$ cat config.mk
export PLATFORM = ihp-sg13g2
export DESIGN_NAME = phase_ctrl
export DESIGN_NICKNAME = d
export VERILOG_FILES = /design/src/rtl/phase_pkg.sv /design/src/rtl/btn_debounce.sv /design/src/rtl/phase_ctrl.sv
export SDC_FILE = /design/constraint.sdc
export NUM_CORES = 1
export LEC_CHECK = 0
export BUFFER_PORTS_ARGS = -buffer_cell sg13g2_buf_2
export CORE_MARGIN = 25
export CORE_UTILIZATION = 35
export DETAILED_ROUTE_END_ITERATION = 6
export SLEW_MARGIN = 15
export SYNTH_ARGS = -nofsm -noshare
export SYNTH_HDL_FRONTEND = slang
export SYNTH_SLANG_ARGS = --single-unit
$ cat constraint.sdc
create_clock -name CLK -period 2 [get_ports CLK]
set_input_delay 0.2 -clock CLK [delete_from_list [all_inputs] [get_ports CLK]]
set_output_delay 0.2 -clock CLK [all_outputs]
set_load 0.005 [all_outputs]
$ cat src/rtl/phase_pkg.sv
// Shared types and defaults for the phase counter controller.
// PHASE_CTRL_TIMEOUT_EN adds the FAULT state to the FSM encoding.
package phase_pkg;

    localparam int unsigned DEB_CYCLES_DEF  = 500;
    localparam int unsigned ACK_TIMEOUT_DEF = 16;
    localparam logic [4:0]  PHASE_IDLE      = 5'd0;

    typedef enum logic [2:0] {
        StIdle,
        StStartReq,
        StRun,
        StStopReq
`ifdef PHASE_CTRL_TIMEOUT_EN
        ,
        StFault
`endif
    } phase_state_e;

endpackage

$ cat src/rtl/btn_debounce.sv
// Two-flop synchronizer plus stability-window debouncer for one push-button.
// rise pulses for one cycle in the same cycle the debounced level goes high.
module btn_debounce
    import phase_pkg::*;
#(
    parameter int unsigned DEB_CYCLES = DEB_CYCLES_DEF
) (
    input  logic CLK,
    input  logic RST,
    input  logic din,
    output logic dout,
    output logic rise
);

    localparam int unsigned CntW = (DEB_CYCLES > 1) ? $clog2(DEB_CYCLES) : 1;
    localparam logic [CntW-1:0] CntLast = CntW'(DEB_CYCLES - 1);

    if (DEB_CYCLES < 1) begin : g_bad_deb
        $error("DEB_CYCLES must be at least 1");
    end

    logic [1:0]      sync_q;
    logic [CntW-1:0] cnt_q, cnt_d;
    logic            dout_q, dout_d;
    logic            rise_q, rise_d;

    // The counter only runs while the synchronized input disagrees with the
    // debounced level, so any glitch back to the old value restarts the window.
    always_comb begin
        cnt_d  = '0;
        dout_d = dout_q;
        rise_d = 1'b0;
        if (sync_q[1] != dout_q) begin
            if (cnt_q == CntLast) begin
                dout_d = sync_q[1];
                rise_d = sync_q[1];
            end else begin
                cnt_d = cnt_q + 1'b1;
            end
        end
    end

    always_ff @(posedge CLK) begin
        if (RST) begin
            sync_q <= '0;
            cnt_q  <= '0;
            dout_q <= 1'b0;
            rise_q <= 1'b0;
        end else begin
            sync_q <= {sync_q[0], din};
            cnt_q  <= cnt_d;
            dout_q <= dout_d;
            rise_q <= rise_d;
        end
    end

    assign dout = dout_q;
    assign rise = rise_q;

endmodule

$ cat src/rtl/phase_ctrl.sv
// Push-button start/stop controller for an external phase counter.
// Define PHASE_CTRL_TIMEOUT_EN to add the acknowledgement timeout and FAULT state.
module phase_ctrl
    import phase_pkg::*;
#(
    parameter int unsigned DEB_CYCLES  = DEB_CYCLES_DEF,
    parameter int unsigned ACK_TIMEOUT = ACK_TIMEOUT_DEF
) (
    input  logic       CLK,
    input  logic       RST,
    input  logic       btn,
    input  logic [4:0] q,
    output logic       start,
    output logic       stop,
    output logic       running,
    output logic       fault
);

    if (ACK_TIMEOUT < 1) begin : g_bad_timeout
        $error("ACK_TIMEOUT must be at least 1");
    end

    logic btn_level;
    logic btn_rise;
    logic press;
    logic q_idle;

    phase_state_e state_q, state_d;

    btn_debounce #(
        .DEB_CYCLES(DEB_CYCLES)
    ) u_btn_debounce (
        .CLK (CLK),
        .RST (RST),
        .din (btn),
        .dout(btn_level),
        .rise(btn_rise)
    );

    assign press  = btn_rise && btn_level;
    assign q_idle = (q == PHASE_IDLE);

`ifdef PHASE_CTRL_TIMEOUT_EN
    localparam int unsigned AckW = $clog2(ACK_TIMEOUT + 1);
    localparam logic [AckW-1:0] AckMax  = AckW'(ACK_TIMEOUT);
    localparam logic [AckW-1:0] AckLast = AckW'(ACK_TIMEOUT - 1);

    logic [AckW-1:0] ack_cnt_q, ack_cnt_d;
`endif

    // Acknowledgement is checked before press everywhere, so a press that
    // coincides with an ack is simply dropped.
    always_comb begin
        state_d = state_q;
        unique case (state_q)
            StIdle: begin
                if (press) state_d = StStartReq;
            end
            StStartReq: begin
                if (!q_idle) state_d = StRun;
`ifdef PHASE_CTRL_TIMEOUT_EN
                else if (ack_cnt_q == AckLast) state_d = StFault;
`endif
            end
            StRun: begin
                if (q_idle) state_d = StIdle;
                else if (press) state_d = StStopReq;
            end
            StStopReq: begin
                if (q_idle) state_d = StIdle;
`ifdef PHASE_CTRL_TIMEOUT_EN
                else if (ack_cnt_q == AckLast) state_d = StFault;
`endif
            end
`ifdef PHASE_CTRL_TIMEOUT_EN
            StFault: state_d = StFault;
`endif
            default: state_d = StIdle;
        endcase
    end

`ifdef PHASE_CTRL_TIMEOUT_EN
    always_comb begin
        ack_cnt_d = ack_cnt_q;
        if ((state_d != state_q) && ((state_d == StStartReq) || (state_d == StStopReq))) begin
            ack_cnt_d = '0;
        end else if (ack_cnt_q != AckMax) begin
            ack_cnt_d = ack_cnt_q + 1'b1;
        end
    end
`endif

    always_ff @(posedge CLK) begin
        if (RST) begin
            state_q <= StIdle;
`ifdef PHASE_CTRL_TIMEOUT_EN
            ack_cnt_q <= '0;
`endif
        end else begin
            state_q <= state_d;
`ifdef PHASE_CTRL_TIMEOUT_EN
            ack_cnt_q <= ack_cnt_d;
`endif
        end
    end

    assign start   = (state_q == StStartReq);
    assign stop    = (state_q == StStopReq);
    assign running = (state_q == StRun);
`ifdef PHASE_CTRL_TIMEOUT_EN
    assign fault   = (state_q == StFault);
`else
    assign fault   = 1'b0;
`endif

endmodule

* Word level (Yosys, flattened, before mapping)
Index checks and enable logic that the tools add are counted.
** Word-level totals
- Output and inout port bits :: 4
- Input port bits :: 8
- Bits in registers :: 16
** Cells by class
- Reductions and logical operators :: 7
- Mux-type cells :: 6
- Equality and inequality tests :: 9
- Bitwise logic cells :: 2
- Add/sub/neg operators :: 1
** Operators by type and width (number)
- $mux W3 :: 5
- $pmux W3 S4 :: 1
- $add A9 B1 Y9 const B :: 1
- $eq A9 B9 Y1 const B :: 1
- $eq A3 B2 Y1 const B :: 2
- $reduce_or A3 Y1 :: 2
- $logic_not A5 Y1 :: 1
- $ne A2 B2 Y1 const B :: 2
- $reduce_and A4 Y1 :: 1
- $eq A3 B1 Y1 const B :: 1
- $logic_not A3 Y1 :: 1
- $ne A3 B1 Y1 const B :: 1
- $ne A2 B1 Y1 const B :: 1
- $not A1 Y1 :: 2
- $reduce_and A2 Y1 :: 1
- $logic_and A1 B1 Y1 :: 1
- $ne A1 B1 Y1 :: 1

* Logic depth before layout (Yosys ltp)
Gate-level depths: netlist (run 1).
- Depth after elaboration :: 4
- Mapped depth :: 5
- Depth with buffers taken out :: 4

* Hierarchy
Synthesis (run 1) repeated with hierarchy kept, for this count alone.
** Unflattened totals
- Cells, all modules :: 83
- Area, all modules :: 1386.2 um2
** Modules (own cells, without submodules)
- btn_debounce :: sequential area each 636.9 um2, instances 1, area an instance 1137.6 um2, cells each 66
- phase_ctrl :: sequential area each 98.0 um2, instances 1, area an instance 248.6 um2, cells each 17

* Least setup slack after synthesis (run 1)
OpenSTA, ideal clock, no wires.
- Path kind :: register -> register
- Start point :: register u_btn_debounce.cnt_q[0]
- End point :: register u_btn_debounce.cnt_q[4]
- Buffers on the path :: 0
- Slack :: 1145 ps
- Required time :: 1881 ps
- Library setup time :: 119 ps
- Stages on the path, launching flop included :: 5
- Data arrival time :: 737 ps
- Cell sequence :: dfrbpq_1 > nand3_1 > nor4_2 > or2_1 > nor2_1
** Between the ends
- Word-level cells in the longest chain between the ends :: 2
- Elaborated cells on any way between the ends :: 3
- Those cells by class :: add/sub: 1; eq/ne: 1; reduce/logical: 1
** Ends and longest elaborated chain
- start, declared :: RTL line btn_debounce.sv:23 : logic [CntW-1:0] cnt_q, cnt_d;
- start signal, assigned :: RTL line btn_debounce.sv:51 : cnt_q <= cnt_d;
- parallel branches: the longest is 2 deep, another holds $add A9 B1 Y9
Several ways; the timed one is not identified.
A chain may end at the register's enable or synchronous reset.

* Worst setup path in the final report (run 1)
- Start point :: register u_btn_debounce.cnt_q[2]
- End point :: register u_btn_debounce.cnt_q[6]
The elaborated chain is that of the path after synthesis.

==> impl_metrics.prom, run 1 <==
# TYPE chip_impl_metric gauge
chip_impl_info{name="outcome",value="completed"} 1
chip_impl_metric{name="ctsHoldBuffers",unit=""} 0
chip_impl_metric{name="path_buf_inv",unit=""} 0
chip_impl_metric{name="worstPathMaxFanout",unit=""} 7
chip_impl_metric{name="wire_length_of_the_first_global_routing_pass",unit="microns"} 3310
chip_impl_info{name="tritoncts",value="built"} 1
chip_impl_metric{name="core",unit="sq um"} 3720
chip_impl_metric{name="netlist.area_leader.share",unit="%"} 54.4
chip_impl_metric{name="postSynthRegisterBits",unit=""} 15
chip_impl_metric{name="max_clock_freq",unit="MHz"} 933
chip_impl_metric{name="drc_errors",unit=""} 0
chip_impl_metric{name="drt_iter0_markers",unit=""} 30
chip_impl_metric{name="synth-warning-count",unit=""} 1
chip_impl_metric{name="htreeDepth",unit=""} 2
chip_impl_info{name="hold_path_end",value="u_btn_debounce.sync_q[0]"} 1
chip_impl_metric{name="max_cap_viol_count",unit=""} 0
chip_impl_info{name="rr_endpoint",value="u_btn_debounce.cnt_q[6]"} 1
chip_impl_metric{name="worst_path_largest_cell_delay",unit="ns"} 0.36
chip_impl_metric{name="syn-cell-area",unit="sq um"} 1350
chip_impl_metric{name="synth_seq_area_share",unit="%"} 54.4
chip_impl_metric{name="total_die_area",unit="sq um"} 12600
chip_impl_info{name="synth-main-ff-cell",value="sg13g2_dfrbpq_1"} 1
chip_impl_metric{name="syn-instance-count",unit=""} 79
chip_impl_info{name="end_kind",value="register"} 1
chip_impl_info{name="worst_path_most_repeated_cell",value="sg13g2_a21oi_1"} 1
chip_impl_metric{name="worst-r2r-setup-slack",unit="ns"} 0.93
chip_impl_metric{name="synth_cell_types",unit=""} 24
chip_impl_info{name="synth.top_cells.by_area",value="sg13g2_dfrbpq_1 54%, sg13g2_a21oi_1 6.0%, sg13g2_nor2b_1 4.7%"} 1
chip_impl_metric{name="post_drt_via_cell_ratio",unit=""} 5.32
chip_impl_info{name="slowest_stage",value="sg13g2_nand4_1"} 1
chip_impl_metric{name="tightestPinTransition",unit="ns"} 0.352
chip_impl_metric{name="final.min_clock_period",unit="ns"} 1.07
chip_impl_metric{name="setup_total_negative_slack",unit="ns"} 0
chip_impl_metric{name="die-height",unit="microns"} 112
chip_impl_info{name="crit_family",value="simple AND/OR/NAND/NOR gates"} 1
chip_impl_metric{name="number_of_antenna_violations_at_the_first_check_in_global_routing",unit=""} 0
chip_impl_info{name="ctsRootBufferMaster",value="sg13g2_buf_2"} 1
chip_impl_info{name="critPathLaunchType",value="register"} 1
chip_impl_metric{name="detail-route-antenna-nets",unit=""} 0
chip_impl_metric{name="cts.sink_count",unit=""} 15
chip_impl_metric{name="total_count_of_hold_check_failures_in_the_final_report",unit=""} 0
chip_impl_metric{name="die_width",unit="microns"} 112
chip_impl_metric{name="dp.cells",unit=""} 101
chip_impl_metric{name="core.rowCount",unit=""} 16
chip_impl_metric{name="cts.clk_slew.worst_paths",unit="ns"} 0.05
chip_impl_metric{name="grt_use_total",unit="%"} 2.58
chip_impl_metric{name="placement.io_buffers",unit=""} 10
chip_impl_metric{name="final.setup_skew",unit="ns"} 0.00438
chip_impl_info{name="timing.hold.worst.start",value="btn"} 1
chip_impl_metric{name="vias",unit=""} 569
chip_impl_metric{name="setup_viol_count_final",unit=""} 0
chip_impl_info{name="setup_repair_after_global_routing_missed_its_margin",value="false"} 1
chip_impl_metric{name="leakagePower",unit="nW"} 137
chip_impl_metric{name="cts_buffers",unit=""} 5
chip_impl_metric{name="grt_remaining_overflow",unit=""} 0
chip_impl_metric{name="antenna_diode_count",unit=""} 0
chip_impl_metric{name="fin_cells",unit=""} 107
chip_impl_metric{name="timing_max_transition_violations_final",unit=""} 0
chip_impl_metric{name="routedWlPerCell",unit="microns"} 19.3
chip_impl_metric{name="firstDrtPassIters",unit=""} 4
chip_impl_metric{name="critical_path_arrival",unit="ns"} 1.12
chip_impl_metric{name="cts_resized",unit=""} 0
chip_impl_metric{name="drt_wl_total",unit="microns"} 2060
chip_impl_metric{name="whs_path_depth",unit=""} 2
chip_impl_metric{name="initial_core_utilization",unit="%"} 36.3
chip_impl_metric{name="first_global_vias",unit=""} 569
chip_impl_metric{name="min_period_over_period",unit="%"} 53.6
chip_impl_metric{name="place_hpwl",unit="microns"} 1590
chip_impl_metric{name="slew_headroom",unit="%"} 85.9
chip_impl_info{name="post_synthesis_cell_type_with_the_largest_combined_area",value="sg13g2_dfrbpq_1"} 1
chip_impl_info{name="hold_path_class",value="input port to register"} 1
chip_impl_metric{name="top_level_ports",unit=""} 12
chip_impl_metric{name="post-cts-setup-buffer-count",unit=""} 0
chip_impl_metric{name="r2r.worst_path.cells",unit=""} 4
chip_impl_metric{name="worst_path_required",unit="ns"} 2.05
chip_impl_metric{name="insertion_delay",unit="ns"} 0.18
chip_impl_metric{name="post_route_cells_drive_above_1_share",unit="%"} 15.0
chip_impl_metric{name="design.final.nets",unit=""} 116
chip_impl_metric{name="synthesis.area_per_instance",unit="sq um"} 17.1
chip_impl_metric{name="tap_cells",unit=""} 0
chip_impl_metric{name="fanout_violations",unit=""} 0
chip_impl_metric{name="gp_routability_congestion",unit=""} 0.460
chip_impl_metric{name="clk_buf_depth",unit=""} 2
chip_impl_metric{name="vdd.ir_drop.worst",unit="mV"} 2.31
chip_impl_info{name="synth_top_cells_by_count",value="15 x sg13g2_dfrbpq_1, 9 x sg13g2_a21oi_1, 7 x sg13g2_nor2_1, 7 x sg13g2_nor2b_1, 7 x sg13g2_nor3_1"} 1
chip_impl_info{name="setup.worst_path.class",value="register to register"} 1
chip_impl_metric{name="pin_count_of_the_biggest_net_entering_global_routing",unit=""} 8
chip_impl_info{name="synth.most_common_cell",value="sg13g2_dfrbpq_1"} 1
chip_impl_metric{name="layout-area-overhead-vs-synth",unit="%"} 16.9
chip_impl_metric{name="power_density",unit="nW/um^2"} 340
chip_impl_info{name="path_cells",value="nand4_1 > nor3_1 > a21oi_1 > a21oi_1"} 1
chip_impl_info{name="worst_r2r_startpoint",value="u_btn_debounce.cnt_q[2]"} 1
## through the flow
stage / instance area, sq um / util (%) / total power, W / setup WS [ns] / hold WS, ns
global placement: 1530 / 41.1 / 0.000425 / 1.02 / 0.252
floorplan: 1450 / - / 0.000420 / 1.14 / 0.243
finish: 1580 / 42.5 / 0.000537 / 0.928 / 0.172
detailed placement: 1530 / 41.1 / 0.000426 / 0.971 / 0.255
global route: 1580 / 42.5 / 0.000559 / 0.823 / 0.151
CTS: 1580 / 42.5 / 0.000541 / 0.940 / 0.165
## worst register-to-register path, stage delays in order, from the launching register on
cell             delay [ns]
sg13g2_dfrbpq_1        0.27
sg13g2_nand4_1         0.36
sg13g2_nor3_1          0.17
sg13g2_a21oi_1         0.06
sg13g2_a21oi_1         0.08
## flip-flops by register name, summed over array words and instances, names as in the netlist
name                   cells
u_btn_debounce.cnt_q       9
u_btn_debounce.rise        1
u_btn_debounce.sync_q      2
state_q                    2
u_btn_debounce.dout        1
## area by class of cell
cell class                 count  area (sq um)
clock inverter                 1          5.44
sequential                    15           735
clock buffer                   5          45.4
multi-input combinational     58           575
timing repair buffer          10          90.7
inverter                       2          10.9
tie                           16           116
fill                         234          2140
## where the power goes
group	total (W)	switching [W]	internal, W
logic	0.0000130	0.00000721	0.00000581
clock network	0.000117	0.0000657	0.0000508
registers	0.000408	0.000000988	0.000407
## cell families (layout without fill, tap and decap cells)
| logic type | Yosys count | after routing | synth area share, % |
|---|---|---|---|
| multiplexers | 1 | 1 | 1.34 |
| buffers and inverters | 4 | 18 | 1.88 |
| other | 2 | 16 | 1.08 |
| AND/OR/NAND/NOR | 41 | 41 | 28.2 |
| flip-flops | 15 | 15 | 54.4 |
| AO/OA/AOI/OAI | 11 | 11 | 7.66 |
| XOR/XNOR | 5 | 5 | 5.38 |
## metal layers
metal	vias to the layer above	GRT usage [%]	routed length, microns
Metal1	319	-	-
Metal2	238	6.56	1230
Metal3	12	4.06	797
Metal4	0	0	39
Metal5	-	0	0
## worst max path at each step
stage | depth (start not counted) | endpoint | start | slack (ns)
floorplan | 4 | u_btn_debounce.cnt_q[4] | u_btn_debounce.cnt_q[0] | 1.14
global placement | 4 | u_btn_debounce.cnt_q[7] | u_btn_debounce.cnt_q[2] | 1.02
detailed placement | 4 | u_btn_debounce.cnt_q[6] | u_btn_debounce.cnt_q[2] | 0.97
CTS | 4 | u_btn_debounce.cnt_q[6] | u_btn_debounce.cnt_q[2] | 0.94
global route | 4 | u_btn_debounce.cnt_q[6] | u_btn_debounce.cnt_q[2] | 0.82
finish | 4 | u_btn_debounce.cnt_q[6] | u_btn_debounce.cnt_q[2] | 0.93
## cell usage in the layout (no fill, tap or decap)
| master | Yosys | final |
|---|---|---|
| sg13g2_and3_1 | 1 | 1 |
| sg13g2_nand4_1 | 1 | 1 |
| sg13g2_nor2_1 | 7 | 7 |
| sg13g2_nand3b_1 | 2 | 2 |
| sg13g2_xor2_1 | 2 | 2 |
| sg13g2_nand3_1 | 3 | 3 |
| sg13g2_nor4_1 | 2 | 2 |
| sg13g2_tiehi | 1 | 15 |
| sg13g2_or2_1 | 1 | 1 |
| sg13g2_and2_1 | 1 | 1 |
| sg13g2_nand2b_1 | 4 | 4 |
| sg13g2_nor4_2 | 1 | 1 |
| sg13g2_nor2b_1 | 7 | 7 |
| sg13g2_tielo | 1 | 1 |
| sg13g2_buf_2 | 0 | 15 |
| sg13g2_mux2_1 | 1 | 1 |
| sg13g2_inv_1 | 2 | 3 |
| sg13g2_o21ai_1 | 1 | 1 |
| sg13g2_nor3_1 | 7 | 7 |
| sg13g2_a21oi_1 | 9 | 9 |
| sg13g2_xnor2_1 | 3 | 3 |
| sg13g2_nand2_1 | 4 | 4 |
| sg13g2_dfrbpq_1 | 15 | 15 |
| sg13g2_a21o_1 | 1 | 1 |
Note: power is estimated with default switching activity, not from simulation.
==> run 2: changes to the inputs <==
--- a/config.mk
+++ b/config.mk
@@ -5,10 +5,11 @@
 export SDC_FILE = /design/constraint.sdc
 export NUM_CORES = 1
 export LEC_CHECK = 0
+export ABC_AREA = 1
 export BUFFER_PORTS_ARGS = -buffer_cell sg13g2_buf_2
-export CORE_MARGIN = 25
-export CORE_UTILIZATION = 35
+export CORE_AREA = 25 25 88 91
 export DETAILED_ROUTE_END_ITERATION = 6
+export DIE_AREA = 0 0 113 116
 export SLEW_MARGIN = 15
 export SYNTH_ARGS = -nofsm -noshare
 export SYNTH_HDL_FRONTEND = slang
==> constraint.sdc (replaced) <==
create_clock -name CLK -period 1.1 [get_ports CLK]
set_input_delay 0.11 -clock CLK [delete_from_list [all_inputs] [get_ports CLK]]
set_output_delay 0.11 -clock CLK [all_outputs]
set_load 0.005 [all_outputs]
==> impl_metrics.prom, run 2 <==
# TYPE chip_impl_metric gauge
chip_impl_info{name="outcome",value="completed"} 1
chip_impl_info{name="synth.most_common_cell",value="sg13g2_dfrbpq_1"} 1
chip_impl_metric{name="worst_path_required",unit="ns"} 1.15
chip_impl_metric{name="core.rowCount",unit=""} 17
chip_impl_info{name="hold_path_class",value="input port to register"} 1
chip_impl_metric{name="htreeDepth",unit=""} 2
chip_impl_metric{name="cts.sink_count",unit=""} 15
chip_impl_metric{name="r2r.worst_path.cells",unit=""} 5
chip_impl_metric{name="power_density",unit="nW/um^2"} 609
chip_impl_metric{name="post_route_cells_drive_above_1_share",unit="%"} 13.9
chip_impl_info{name="hold_path_end",value="u_btn_debounce.sync_q[0]"} 1
chip_impl_metric{name="path_buf_inv",unit=""} 2
chip_impl_metric{name="pin_count_of_the_biggest_net_entering_global_routing",unit=""} 8
chip_impl_metric{name="synth_cell_types",unit=""} 19
chip_impl_metric{name="number_of_antenna_violations_at_the_first_check_in_global_routing",unit=""} 0
chip_impl_metric{name="postSynthRegisterBits",unit=""} 15
chip_impl_metric{name="max_clock_freq",unit="MHz"} 1070
chip_impl_info{name="end_kind",value="register"} 1
chip_impl_info{name="tritoncts",value="built"} 1
chip_impl_metric{name="total_die_area",unit="sq um"} 13100
chip_impl_info{name="synth_top_cells_by_count",value="15 x sg13g2_dfrbpq_1, 13 x sg13g2_nor2_1, 11 x sg13g2_inv_1"} 1
chip_impl_metric{name="final.min_clock_period",unit="ns"} 0.935
chip_impl_metric{name="critical_path_arrival",unit="ns"} 0.99
chip_impl_metric{name="min_period_over_period",unit="%"} 85.0
chip_impl_metric{name="fanout_violations",unit=""} 0
chip_impl_metric{name="worstPathMaxFanout",unit=""} 6
chip_impl_metric{name="drc_errors",unit=""} 0
chip_impl_info{name="synth-main-ff-cell",value="sg13g2_dfrbpq_1"} 1
chip_impl_metric{name="placement.io_buffers",unit=""} 10
chip_impl_info{name="timing.hold.worst.start",value="btn"} 1
chip_impl_metric{name="drt_iter0_markers",unit=""} 53
chip_impl_metric{name="cts_resized",unit=""} 0
chip_impl_metric{name="worst-r2r-setup-slack",unit="ns"} 0.16
chip_impl_metric{name="grt_remaining_overflow",unit=""} 0
chip_impl_info{name="critPathLaunchType",value="register"} 1
chip_impl_metric{name="post-cts-setup-buffer-count",unit=""} 0
chip_impl_metric{name="vias",unit=""} 586
chip_impl_metric{name="setup_viol_count_final",unit=""} 0
chip_impl_metric{name="cts_buffers",unit=""} 5
chip_impl_metric{name="tightestPinTransition",unit="ns"} 0.257
chip_impl_info{name="largest_register",value="u_btn_debounce.cnt_q"} 1
chip_impl_info{name="setup_repair_after_global_routing_missed_its_margin",value="false"} 1
chip_impl_metric{name="netlist.area_leader.share",unit="%"} 55.3
chip_impl_metric{name="max_cap_viol_count",unit=""} 0
chip_impl_info{name="rr_endpoint",value="u_btn_debounce.cnt_q[8]"} 1
chip_impl_metric{name="post_drt_via_cell_ratio",unit=""} 4.80
chip_impl_metric{name="slew_headroom",unit="%"} 89.8
chip_impl_info{name="post_synthesis_cell_type_with_the_largest_combined_area",value="sg13g2_dfrbpq_1"} 1
chip_impl_info{name="mostFrequentLayoutCells",value="15 x sg13g2_buf_2, 15 x sg13g2_dfrbpq_1, 15 x sg13g2_tiehi, 13 x sg13g2_nor2_1, 12 x sg13g2_inv_1"} 1
chip_impl_metric{name="place_worst_setup_slack",unit="ns"} 0.124
chip_impl_metric{name="detail-route-antenna-nets",unit=""} 0
chip_impl_metric{name="total_count_of_hold_check_failures_in_the_final_report",unit=""} 0
chip_impl_metric{name="layout-area-overhead-vs-synth",unit="%"} 21.0
chip_impl_info{name="ctsRootBufferMaster",value="sg13g2_buf_2"} 1
chip_impl_metric{name="synth-warning-count",unit=""} 1
chip_impl_metric{name="vdd.ir_drop.worst",unit="mV"} 3.04
chip_impl_metric{name="worst_slack",unit="ns"} 0.165
chip_impl_metric{name="die_width",unit="microns"} 113
chip_impl_info{name="worst_r2r_startpoint",value="u_btn_debounce.cnt_q[2]"} 1
chip_impl_metric{name="firstDrtPassIters",unit=""} 4
chip_impl_metric{name="leakagePower",unit="nW"} 154
chip_impl_info{name="setup.worst_path.class",value="register to register"} 1
chip_impl_metric{name="wire_length_of_the_first_global_routing_pass",unit="microns"} 3660
chip_impl_metric{name="whs_path_depth",unit=""} 2
chip_impl_metric{name="tap_cells",unit=""} 0
chip_impl_metric{name="die-height",unit="microns"} 116
chip_impl_info{name="crit_family",value="simple AND/OR/NAND/NOR gates"} 1
chip_impl_metric{name="initial_core_utilization",unit="%"} 33.1
chip_impl_info{name="synth.top_cells.by_area",value="sg13g2_dfrbpq_1 55%, sg13g2_nor2_1 7.1%, sg13g2_nand2_1 5.5%"} 1
chip_impl_metric{name="cts.clk_slew.worst_paths",unit="ns"} 0.05
chip_impl_metric{name="core",unit="sq um"} 4010
chip_impl_metric{name="routedWlPerCell",unit="microns"} 17.7
chip_impl_metric{name="worst_path_largest_cell_delay",unit="ns"} 0.23
chip_impl_metric{name="antenna_diode_count",unit=""} 0
chip_impl_metric{name="final.setup_skew",unit="ns"} 0.00428
chip_impl_metric{name="synthesis.area_per_instance",unit="sq um"} 15.3
chip_impl_metric{name="design.final.nets",unit=""} 131
chip_impl_info{name="path_cells",value="inv_1 > nor3_2 > buf_1 > nand4_1 > a21oi_1"} 1
chip_impl_metric{name="syn-cell-area",unit="sq um"} 1330
chip_impl_metric{name="ctsHoldBuffers",unit=""} 0
chip_impl_metric{name="setup_total_negative_slack",unit="ns"} 0
chip_impl_metric{name="gp_routability_congestion",unit=""} 0.496
chip_impl_metric{name="timing_max_transition_violations_final",unit=""} 0
chip_impl_metric{name="top_level_ports",unit=""} 12
chip_impl_metric{name="syn-instance-count",unit=""} 87
chip_impl_info{name="largestRegisters",value="u_btn_debounce.cnt_q: 9 flops, state_q: 2 flops, u_btn_debounce.sync_q: 2 flops"} 1
chip_impl_metric{name="clk_buf_depth",unit=""} 2
chip_impl_metric{name="first_global_vias",unit=""} 597
chip_impl_metric{name="drt_wl_total",unit="microns"} 2160
chip_impl_metric{name="grt_use_total",unit="%"} 2.68
chip_impl_metric{name="synth_seq_area_share",unit="%"} 55.3
chip_impl_metric{name="largest_reg_flops",unit=""} 9
chip_impl_metric{name="insertion_delay",unit="ns"} 0.19
chip_impl_metric{name="place_hpwl",unit="microns"} 1650
chip_impl_info{name="slowest_stage",value="sg13g2_dfrbpq_1"} 1
==> run 2: layer usage <==
metal / GRT usage [%] / wire (microns) / up-vias
Metal5: 0 / 0 / -
Metal4: 0.0703 / 71 / 0
Metal3: 3.39 / 787 / 8
Metal2: 7.74 / 1300 / 232
Metal1: - / - / 346
==> run 2: logic make-up after synthesis <==
family	share of synthesized area, %
simple gates	32.9
flops	55.3
buf+inv	5.05
compound gates	3.42
xor+xnor	2.19
other cells	1.09
==> run 2: stage by stage <==
stage                     util, %  hold slack, ns  area [sq um]  instances  total power, W
after floorplan                 -           0.163          1430        101        0.000763
final                        40.1          0.0704          1610        122        0.000979
after global placement       38.1           0.257          1530        112        0.000773
after detailed placement     38.1           0.256          1530        112        0.000774
after CTS                    39.4          0.0618          1580        118        0.000988
after global routing         40.1          0.0415          1610        122         0.00102
==> run 2: cell type report <==
type                    count  area [sq um]
multi-input cells          58           512
flip-flops and latches     15           735
fillers                   255          2400
clock inverters             1          5.44
inverters                  11          59.9
clock buffers               5          45.4
repair buffers             16           134
tie cells                  16           116
==> run 2: worst reg2reg max path, stage by stage, from the launching register on <==
cell and delay (ns):
sg13g2_dfrbpq_1 0.23, sg13g2_inv_1 0.07, sg13g2_nor3_2 0.19, sg13g2_buf_1 0.13, sg13g2_nand4_1 0.09, sg13g2_a21oi_1 0.10
==> run 2: worst max path at each step <==
| stage | startpoint | end | cells past startpoint |
|---|---|---|---|
| final | u_btn_debounce.cnt_q[2] | u_btn_debounce.cnt_q[8] | 5 |
| after global routing | u_btn_debounce.cnt_q[0] | u_btn_debounce.cnt_q[6] | 6 |
| after CTS | u_btn_debounce.cnt_q[2] | u_btn_debounce.cnt_q[7] | 6 |
| after detailed placement | u_btn_debounce.cnt_q[2] | u_btn_debounce.cnt_q[7] | 6 |
| after global placement | u_btn_debounce.cnt_q[2] | u_btn_debounce.cnt_q[6] | 6 |
| after floorplan | u_btn_debounce.cnt_q[0] | u_btn_debounce.cnt_q[6] | 6 |
==> run 2: where the power goes <==
group	total [W]	switching [W]	internal [W]
Combinational	0.0000235	0.0000130	0.0000104
Clock	0.000214	0.000122	0.0000923
Sequential	0.000741	0.00000144	0.000739
==> run 3: changes to the inputs <==
==> constraint.sdc (replaced) <==
create_clock -name CLK -period 1.1 [get_ports CLK]
set_input_delay 0.055 -clock CLK [delete_from_list [all_inputs] [get_ports CLK]]
set_output_delay 0.055 -clock CLK [all_outputs]
set_load 0.005 [all_outputs]
==> impl_metrics.prom, run 3 (synthesized netlist as in run 2, its figures left out) <==
# TYPE chip_impl_metric gauge
chip_impl_info{name="outcome",value="completed"} 1
chip_impl_metric{name="power_density",unit="nW/um^2"} 604
chip_impl_metric{name="setup_viol_count_final",unit=""} 0
chip_impl_metric{name="post_drt_via_cell_ratio",unit=""} 4.80
chip_impl_metric{name="setup_total_negative_slack",unit="ns"} 0
chip_impl_metric{name="max_clock_freq",unit="MHz"} 1070
chip_impl_metric{name="vias",unit=""} 590
chip_impl_metric{name="worst-r2r-setup-slack",unit="ns"} 0.16
chip_impl_metric{name="p_total",unit="W"} 0.000981
chip_impl_metric{name="drt_wl_total",unit="microns"} 2160
chip_impl_info{name="ctsRootBufferMaster",value="sg13g2_buf_2"} 1
chip_impl_metric{name="timing_max_transition_violations_final",unit=""} 0
chip_impl_metric{name="die_width",unit="microns"} 113
chip_impl_metric{name="min_period_over_period",unit="%"} 85.1
chip_impl_metric{name="dr_wl_metal4",unit="microns"} 71
chip_impl_metric{name="layout-area-overhead-vs-synth",unit="%"} 22.3
chip_impl_metric{name="grt_use_total",unit="%"} 2.68
chip_impl_info{name="worst_r2r_startpoint",value="u_btn_debounce.cnt_q[2]"} 1
chip_impl_metric{name="largest_reg_flops",unit=""} 9
chip_impl_metric{name="cts_buffers",unit=""} 5
chip_impl_metric{name="htreeDepth",unit=""} 2
chip_impl_metric{name="place_worst_setup_slack",unit="ns"} 0.124
chip_impl_info{name="end_kind",value="register"} 1
chip_impl_metric{name="drc_errors",unit=""} 0
chip_impl_metric{name="firstDrtPassIters",unit=""} 4
chip_impl_metric{name="pin_count_of_the_biggest_net_entering_global_routing",unit=""} 8
chip_impl_metric{name="tightestPinTransition",unit="ns"} 0.257
chip_impl_metric{name="place_area",unit="sq um"} 1530
chip_impl_metric{name="worst_path_required",unit="ns"} 1.15
chip_impl_metric{name="worst_path_largest_cell_delay",unit="ns"} 0.23
chip_impl_metric{name="number_of_antenna_violations_at_the_first_check_in_global_routing",unit=""} 0
chip_impl_metric{name="total_count_of_hold_check_failures_in_the_final_report",unit=""} 0
chip_impl_metric{name="metal2Wirelength",unit="microns"} 1300
chip_impl_metric{name="metal3RoutedLength",unit="microns"} 791
chip_impl_info{name="rr_endpoint",value="u_btn_debounce.cnt_q[8]"} 1
chip_impl_metric{name="post_route_cells_drive_above_1_share",unit="%"} 13.8
chip_impl_metric{name="critical_path_arrival",unit="ns"} 0.99
chip_impl_metric{name="top_level_ports",unit=""} 12
chip_impl_metric{name="final.setup_skew",unit="ns"} 0.00428
chip_impl_metric{name="first_global_vias",unit=""} 597
chip_impl_metric{name="vdd.ir_drop.worst",unit="mV"} 3.04
chip_impl_metric{name="worstPathMaxFanout",unit=""} 6
chip_impl_metric{name="initial_core_utilization",unit="%"} 33.1
chip_impl_metric{name="leakagePower",unit="nW"} 154
chip_impl_metric{name="cts.clk_slew.worst_paths",unit="ns"} 0.05
chip_impl_metric{name="r2r.worst_path.cells",unit=""} 5
chip_impl_info{name="path_cells",value="inv_1 > nor3_2 > buf_1 > nand4_1 > a21oi_1"} 1
chip_impl_metric{name="final.min_clock_period",unit="ns"} 0.936
chip_impl_info{name="largestRegisters",value="u_btn_debounce.cnt_q: 9 flops, state_q: 2 flops, u_btn_debounce.sync_q: 2 flops"} 1
chip_impl_info{name="setup_repair_after_global_routing_missed_its_margin",value="false"} 1
chip_impl_metric{name="die-height",unit="microns"} 116
chip_impl_metric{name="path_buf_inv",unit=""} 2
chip_impl_metric{name="grt_remaining_overflow",unit=""} 0
chip_impl_metric{name="cts_resized",unit=""} 0
chip_impl_info{name="mostFrequentLayoutCells",value="15 x sg13g2_buf_2, 15 x sg13g2_dfrbpq_1, 15 x sg13g2_tiehi, 13 x sg13g2_nor2_1, 12 x sg13g2_inv_1"} 1
chip_impl_metric{name="antenna_diode_count",unit=""} 0
chip_impl_info{name="setup.worst_path.class",value="register to register"} 1
chip_impl_metric{name="core",unit="sq um"} 4010
chip_impl_metric{name="fanout_violations",unit=""} 0
chip_impl_metric{name="drt_iter0_markers",unit=""} 58
chip_impl_metric{name="placement.io_buffers",unit=""} 10
chip_impl_info{name="crit_family",value="simple AND/OR/NAND/NOR gates"} 1
chip_impl_info{name="hold_path_class",value="input port to register"} 1
chip_impl_metric{name="slew_headroom",unit="%"} 89.8
chip_impl_metric{name="design.final.nets",unit=""} 132
chip_impl_metric{name="place_hpwl",unit="microns"} 1650
chip_impl_info{name="critPathLaunchType",value="register"} 1
chip_impl_metric{name="insertion_delay",unit="ns"} 0.19
chip_impl_metric{name="clk_buf_depth",unit=""} 2
chip_impl_metric{name="max_cap_viol_count",unit=""} 0
chip_impl_info{name="timing.hold.worst.start",value="RST"} 1
chip_impl_metric{name="worst_slack",unit="ns"} 0.164
chip_impl_metric{name="core.rowCount",unit=""} 17
chip_impl_metric{name="routedWlPerCell",unit="microns"} 17.6
chip_impl_metric{name="fin_util",unit="%"} 40.5
chip_impl_metric{name="detail-route-antenna-nets",unit=""} 0
chip_impl_metric{name="tap_cells",unit=""} 0
chip_impl_info{name="largest_register",value="u_btn_debounce.cnt_q"} 1
chip_impl_info{name="slowest_stage",value="sg13g2_dfrbpq_1"} 1
chip_impl_metric{name="wire_length_of_the_first_global_routing_pass",unit="microns"} 3660
chip_impl_info{name="hold_path_end",value="u_btn_debounce.sync_q[0]"} 1
chip_impl_metric{name="final_area",unit="sq um"} 1620
chip_impl_metric{name="cts.sink_count",unit=""} 15
chip_impl_metric{name="gp_routability_congestion",unit=""} 0.496
chip_impl_metric{name="total_die_area",unit="sq um"} 13100
chip_impl_info{name="tritoncts",value="built"} 1
chip_impl_metric{name="whs_path_depth",unit=""} 2
## run 3: cell count changes in the layout (fill, tap and decap cells not counted)
cell,change
sg13g2_dlygate4sd3_1,+1
## run 3: per-layer routing
layer	up-vias	global-route usage (%)	part of all wire [%]
Metal5	-	0	0
Metal4	0	0.0703	3.3
Metal3	8	3.39	37
Metal2	234	7.74	60
Metal1	348	-	-
## run 3: layout make-up
class | instances | area (sq um)
Clock buffer | 5 | 45.4
Clock inverter | 1 | 5.44
Fill cell | 254 | 2390
Inverter | 11 | 59.9
Multi-Input combinational cell | 58 | 512
Sequential cell | 15 | 735
Tie cell | 16 | 116
Timing Repair Buffer | 17 | 151
## run 3: report_power, final
part           internal, W  switching (W)
Clock            0.0000923       0.000122
Sequential        0.000739     0.00000144
Combinational    0.0000123      0.0000133
Total             0.000844       0.000137
## run 3: worst register-to-register path, stage by stage (launching register included)
cell and delay (ns):
sg13g2_dfrbpq_1 0.23, sg13g2_inv_1 0.07, sg13g2_nor3_2 0.19, sg13g2_buf_1 0.13, sg13g2_nand4_1 0.09, sg13g2_a21oi_1 0.10
## run 3: how the worst max path moves through the flow
stage                                         end                     from  cells past startpoint
after detailed placement  u_btn_debounce.cnt_q[7]  u_btn_debounce.cnt_q[2]                      6
final                     u_btn_debounce.cnt_q[8]  u_btn_debounce.cnt_q[2]                      5
after CTS                 u_btn_debounce.cnt_q[7]  u_btn_debounce.cnt_q[2]                      6
after global placement    u_btn_debounce.cnt_q[6]  u_btn_debounce.cnt_q[2]                      6
after global routing      u_btn_debounce.cnt_q[6]  u_btn_debounce.cnt_q[0]                      6
after floorplan           u_btn_debounce.cnt_q[6]  u_btn_debounce.cnt_q[0]                      6
## run 3: metrics by stage
step | hold WS [ns] | cells
global route | 0.0124 | 123
CTS | 0.00684 | 118
detailed placement | 0.211 | 112
global placement | 0.211 | 112
finish | 0.0337 | 123
floorplan | 0.108 | 101
## run 3: what timing repair did
action,4_1_cts,5_1_grt
setup buffers,0,4
hold buffers,0,1
hold endpoints to repair,0,1
setup endpoints to repair,0,1
